File: config.mk
export PLATFORM = ihp-sg13g2
export DESIGN_NAME = phy_tx_arbiter
export DESIGN_NICKNAME = d
export VERILOG_FILES = /design/src/rtl/phy_tx_arbiter.sv
export SDC_FILE = /design/constraint.sdc
export NUM_CORES = 1
export LEC_CHECK = 0
export BUFFER_PORTS_ARGS = -buffer_cell sg13g2_buf_2
export CAP_MARGIN = 40
export CORE_AREA = 24 24 131 134
export CTS_CLUSTER_SIZE = 6
export DETAILED_ROUTE_END_ITERATION = 16
export DIE_AREA = 0 0 155 158
export GPL_TIMING_DRIVEN = 0
export MAX_ROUTING_LAYER = Metal4
export PLACE_DENSITY = 0.69
export SLEW_MARGIN = 15
export SYNTH_ARGS = -nofsm -noshare
export SYNTH_HDL_FRONTEND = slang
export SYNTH_SLANG_ARGS = --single-unit
export TNS_END_PERCENT = 5
File: constraint.sdc
create_clock -name clk_2f -period 3.15 [get_ports clk_2f]
set_clock_uncertainty 0.15 [all_clocks]
set_input_delay 0.1575 -clock clk_2f [delete_from_list [all_inputs] [get_ports clk_2f]]
set_output_delay 0.1575 -clock clk_2f [all_outputs]
set_load 0.02 [all_outputs]
File: src/rtl/phy_tx_arbiter.sv
// Two-requester round-robin burst arbiter feeding the 32-bit PHY transmit input.
// Holds the PHY idle for INIT_CYCLES edges after reset, then grants bursts of up to BURST_MAX words.
module phy_tx_arbiter #(
  parameter int unsigned INIT_CYCLES = 8,
  parameter int unsigned BURST_MAX   = 4
) (
  input  logic        clk_2f,
  input  logic        reset,
  input  logic [31:0] req0_data,
  input  logic        req0_valid,
  output logic        req0_ready,
  input  logic [31:0] req1_data,
  input  logic        req1_valid,
  output logic        req1_ready,
  output logic [31:0] data_out,
  output logic        valid_out,
  output logic [1:0]  grant,
  output logic        link_ready
);

  localparam int unsigned InitW  = $clog2(INIT_CYCLES + 1);
  localparam int unsigned BurstW = $clog2(BURST_MAX + 1);
  localparam logic [InitW-1:0]  InitLast  = InitW'(INIT_CYCLES - 1);
  localparam logic [BurstW-1:0] BurstLast = BurstW'(BURST_MAX - 1);

  localparam logic [1:0] ST_INIT   = 2'd0;
  localparam logic [1:0] ST_IDLE   = 2'd1;
  localparam logic [1:0] ST_GRANT0 = 2'd2;
  localparam logic [1:0] ST_GRANT1 = 2'd3;

  logic [1:0]        r_state;
  logic [InitW-1:0]  r_init_cnt;
  logic [BurstW-1:0] r_burst_cnt;
  logic              r_last;  // last-served requester: 0 = req0, 1 = req1
  logic              r_link_ready;
  logic [31:0]       r_data_out;
  logic              r_valid_out;

  logic [1:0]        w_state_d;
  logic [InitW-1:0]  w_init_d;
  logic [BurstW-1:0] w_burst_d;
  logic              w_last_d;
  logic              w_link_d;
  logic              w_own_id;
  logic              w_own_valid;
  logic              w_oth_valid;
  logic              w_exhaust;
  logic              w_xfer;
  logic [31:0]       w_xfer_data;

  assign w_own_id    = (r_state == ST_GRANT1);
  assign w_own_valid = w_own_id ? req1_valid : req0_valid;
  assign w_oth_valid = w_own_id ? req0_valid : req1_valid;
  assign w_xfer      = ((r_state == ST_GRANT0) && req0_valid) ||
                       ((r_state == ST_GRANT1) && req1_valid);
  assign w_xfer_data = w_own_id ? req1_data : req0_data;
  assign w_exhaust   = w_xfer && (r_burst_cnt == BurstLast);

  always_comb begin
    w_state_d = r_state;
    w_init_d  = r_init_cnt;
    w_burst_d = r_burst_cnt;
    w_last_d  = r_last;
    w_link_d  = r_link_ready;
    case (r_state)
      ST_INIT: begin
        w_init_d = r_init_cnt + 1'b1;
        if (r_init_cnt == InitLast) begin
          w_state_d = ST_IDLE;
          w_link_d  = 1'b1;
        end
      end
      ST_IDLE: begin
        w_burst_d = '0;
        if (req0_valid && req1_valid) begin
          w_state_d = r_last ? ST_GRANT0 : ST_GRANT1;
        end else if (req0_valid) begin
          w_state_d = ST_GRANT0;
        end else if (req1_valid) begin
          w_state_d = ST_GRANT1;
        end
      end
      ST_GRANT0, ST_GRANT1: begin
        if (!w_own_valid || w_exhaust) begin
          w_last_d  = w_own_id;
          w_burst_d = '0;
          // Other side wins a release; an exhausted but still-valid owner re-grants without a bubble.
          if (w_oth_valid) begin
            w_state_d = w_own_id ? ST_GRANT0 : ST_GRANT1;
          end else if (!w_exhaust) begin
            w_state_d = ST_IDLE;
          end
        end else begin
          w_burst_d = r_burst_cnt + 1'b1;
        end
      end
      default: w_state_d = ST_INIT;
    endcase
  end

  always_ff @(posedge clk_2f or negedge reset) begin
    if (!reset) begin
      r_state      <= ST_INIT;
      r_init_cnt   <= '0;
      r_burst_cnt  <= '0;
      r_last       <= 1'b1;
      r_link_ready <= 1'b0;
      r_data_out   <= '0;
      r_valid_out  <= 1'b0;
    end else begin
      r_state      <= w_state_d;
      r_init_cnt   <= w_init_d;
      r_burst_cnt  <= w_burst_d;
      r_last       <= w_last_d;
      r_link_ready <= w_link_d;
      r_valid_out  <= w_xfer;
      if (w_xfer) begin
        r_data_out <= w_xfer_data;
      end
    end
  end

  assign req0_ready = (r_state == ST_GRANT0);
  assign req1_ready = (r_state == ST_GRANT1);
  assign grant      = {req1_ready, req0_ready};
  assign data_out   = r_data_out;
  assign valid_out  = r_valid_out;
  assign link_ready = r_link_ready;

endmodule

======== Word-level counts from Yosys, hierarchy flattened ========
Index checks and enable logic that the tools add are counted.
Widths: inputs -> output; s select.
word-level totals
  flip-flop bits (word level) ............. 44
  bits of input ports ..................... 68
  output and inout bits ................... 38
operators by class
  add/subtract/negate cells ............... 2
  equal/unequal tests ..................... 9
  mux-type cells .......................... 15
  reductions and logical operators ........ 13
operator list
  operator             number
  $mux 32              1
  $mux 2               7
  $pmux 2 s3           1
  $pmux 3 s2           1
  $add 4x1->4 const B  1
  $eq 2x2->1 const B   2
  $eq 4x3->1 const B   1
  $logic_and 1x1->1    4
  $mux 1               4
  $ne 2x2->1 const B   2
  $ne 4x4->1 const B   1
  $reduce_and 2->1     2
  $reduce_and 4->1     1
  $add 3x1->3 const B  1
  $eq 3x2->1 const B   1
  $mux 3               1
  $ne 3x3->1 const B   1
  $eq 2x1->1 const B   1
  $logic_not 2->1      1
  $logic_or 1x1->1     2
  $reduce_bool 2->1    1
  $reduce_or 2->1      1
  $logic_not 1->1      1

======== Logic depth before layout (Yosys ltp) ========
  depth in word-level cells ............... 8
  depth in mapped cells ................... 5
  mapped depth without buffers ............ 3

======== Worst setup path after synthesis ========
OpenSTA, ideal clock, no wires.
  kind .................................... reg-to-reg
  start ................................... register r_state[0]
  end ..................................... register r_data_out[0] (netlist: data_out[0])
  arrival ................................. 0.801 ns
  data required time ...................... 2.878 ns
  setup slack ............................. 2.076 ns
  cell stages (with the launch flop) ...... 6
  buffers on the path ..................... 2
  clock period less this slack ............ 1.074 ns
  path through ............................ dfrbpq_1 > buf_8 > mux2_2 > nand2_2 > buf_8 > mux2_1
on the way
  word-level cells in the longest chain between the ends .. 3
  elaborated cells between the ends (all ways) .. 6
  classes of those cells .................. eq/ne (2); mux (1); reduce/logical (3)
RTL lines
  element                                      RTL line    source
  start: declaration                           31          logic [1:0] r_state;
  start signal: assignment                     111         r_state <= w_state_d;
  $eq 2x2->1, on equally long branches         54, 51, 55
  $logic_and 1x1->1, on equally long branches  54, 55
  $logic_or 1x1->1                             54          assign w_xfer = ((r_state == ST_GRANT0) && req0_valid) ||
  end signal: assignment                       118         r_data_out <= w_xfer_data;
  end: declaration                             36          logic [31:0] r_data_out;
Parallel ways exist; a longest one is shown, timed or not.
A chain may end at the register's enable or synchronous reset.

======== Worst setup path after layout ========
  start ................................... register r_state[0]
  end ..................................... output port grant[1]
on the way
  word-level cells in the longest chain between the ends .. 1
RTL lines
  element           RTL line  source
  $eq 2x2->1        124       assign req1_ready = (r_state == ST_GRANT1);
  end: declaration  17        output logic [1:0] grant,
No other way between the ends.

==> flow_metrics.tcl <==
set metrics [dict create \
    drive_above_1_share 0.4167 \
    postSynthCellCount 166 \
    finalWirelength_um 9184 \
    whs_path_depth 3 \
    multi_input_area_sq_um 1553 \
    grt_usage 0.07200 \
    die_area_sq_um 24490 \
    min_path_type "in -> reg" \
    io_buffers 105 \
    stdcell_area_sq_um 5158 \
    crit_type "reg -> out" \
    crit_chain "buf_8 -> nand2_2 -> buf_2 -> buf_1 -> inv_1 -> buf_1 -> buf_2" \
    core_area_sq_um 11280 \
    path_buf_inv 6 \
    synthTopCellsByCount "64 x mux2_1, 44 x dfrbpq_1, 11 x inv_1" \
    fin_nets 366 \
    initial_core_util 0.3475 \
    place_area_sq_um 4973 \
    nFillCells 658 \
    relSlewSlack 0.8852 \
    irDropWorstVdd_mv 4.303 \
    grt_pass1_wl_um 13250 \
    reg2regPathDepth 6 \
    hold_violations 0 \
    power_density_nw_per_um2 448.7 \
    crit_fanout 8 \
    grt_pass1_vias 1833 \
    synth_warnings 1 \
    ant_nets 0 \
    worst-path-stages 7 \
    diodes 0 \
    drc_errors 0 \
    finalCriticalPeriod_ns 1.524 \
    drv_fanout 0 \
    die_x_um 155 \
    final_max_slew_viol_count 0 \
    max_freq_ghz 0.6561 \
    crit_slowest_cell "dfrbpq_1" \
    hpwl_um 7747 \
    syn_avg_cell_area_sq_um 23.61 \
    grt_overflow 0 \
    synth_fp_nets 234 \
    p_leak_nw 417.3 \
    cts_sinks 44 \
    die_height_um 158 \
    cts_resized 0 \
    cts.htree.levels 3 \
    drtIter0Drc 50 \
    fin_crit_sh 0.4839 \
    synthFlopType "dfrbpq_1" \
    antenna_found_initial 0 \
    route.metal4.wl_um 18 \
    synth_top_area_share 0.5500 \
    clk_pin_slew_ns 0.04 \
    maxCapViolations 0 \
    wirelength_metal2_um 4957 \
    top_layer "Metal4" \
    vias 1581 \
    synth.distinct_cells 23 \
    cp_slowest_stage_delay_ns 0.20 \
    clk_path_buf_depth 2 \
    cp-start-kind "register" \
    insertion_delay_ns 0.22 \
    place.gp.congestion 0.7055 \
    run_status "completed" \
    area_growth_pct 31.62 \
    required_ns 2.84 \
    worstPathArrival_ns 1.22 \
    wl_per_cell_um 30.61 \
    n_tap_cell 0 \
    total_power_mw 2.314 \
    synthTopCellsByArea "dfrbpq_1 55%, mux2_1 30%, buf_8 2.4%" \
    setup_viol 0 \
    grt_max_degree 9 \
    wl_metal3_um 4208 \
    ys_seq_area_frac 0.5500 \
    root_buffer "buf_4" \
    cts_tree "done" \
    crit_family "buffers and inverters" \
    rsz0062_at_grt "no" \
    numCtsBuffers 9 \
    synth_largest_area_cell "dfrbpq_1" \
    dr.pass1.iters 4 \
    worst_slew_pin_slew_ns 0.2878 \
    io_pins 106 \
    synth_area_sq_um 3919 \
    row_count 28 \
    vias_per_cell 5.270 \
    setup_tns_ns 0 \
    synth.most_common_cell "mux2_1" \
    ff_latch_area_sq_um 2156 \
    ys_ff_latch 44 \
    critPathCaptureType "primary output" \
]
sequential cells by signal, summed over array words and instances, names as in the netlist:
signal	count
r_last	1
link_ready	1
r_burst_cnt	3
r_init_cnt	4
data_out	32
r_state	2
valid_out	1
worst min-delay path, stage by stage:
cell and delay (ns):
buf_2 0.07, a21o_1 0.10, a221oi_1 0.06
power breakdown:
group          switching [mW]  internal [mW]  total (mW)
clock network           0.122          0.109       0.231
logic                   0.404          0.477       0.881
registers              0.0890           1.11        1.20
final cells by class:
cell class,count,area share
Timing Repair Buffer,121,0.2107
Multi-Input combinational cell,101,0.3011
Sequential cell,44,0.4179
Clock buffer,9,0.02533
Buffer,10,0.02919
Inverter,11,0.01161
Clock inverter,4,0.004221
layout by cell type, fill, tap and decap left out, drive strengths merged, types with 3 or more instances in the layout:
cell    Yosys  final
dfrbpq     44     44
nand3       4      4
xnor2       3      3
nand2       7      7
inv        11     15
nor2        4      4
mux2       65     65
buf        10    138
cell families (layout without fill, tap and decap cells):
kind of cell,after synthesis,in the layout,synth area share
and+or+nand+nor,22,22,0.05139
buffers and inverters,21,155,0.05370
xor gates and xnor gates,4,4,0.01482
AOI/OAI and AO/OA,10,10,0.02868
muxes,65,65,0.3014
DFF,44,44,0.5500
metal layers:
layer,GRT usage,vias to the layer above
Metal5,-,-
Metal4,0,0
Metal1,-,880
Metal2,0.1216,695
Metal3,0.08882,6
worst paths after layout:
path	start	endpoint	slack (ns)
worst max-delay path	r_state[0]	grant[1]	1.63
worst min-delay path	req0_valid	r_last	0.05
worst max register to register	r_state[1]	data_out[17]	1.73
worst min register to register	r_burst_cnt[2]	r_burst_cnt[2]	0.13
max in group asynchronous	reset	data_out[30]	2.34
min in group asynchronous	reset	data_out[29]	0.16
repair_timing:
item | 4_1_cts | 5_1_grt
endpoints found under the hold margin | 2 | 0
setup buffers | 0 | 0
hold buffers | 2 | 0
metrics by stage:
stage	utilization	std cells	hold slack, ns	setup slack, ns
final	0.4574	300	0.05040	1.626
after global routing	0.4574	300	0.03088	1.445
after CTS	0.4574	300	0.03327	1.563
after detailed placement	0.4410	285	0.1195	1.722
after global placement	0.4320	271	0.1047	2.010
after floorplan	-	166	0.09345	2.076
No activity file was read; power rests on OpenSTA's default activity.
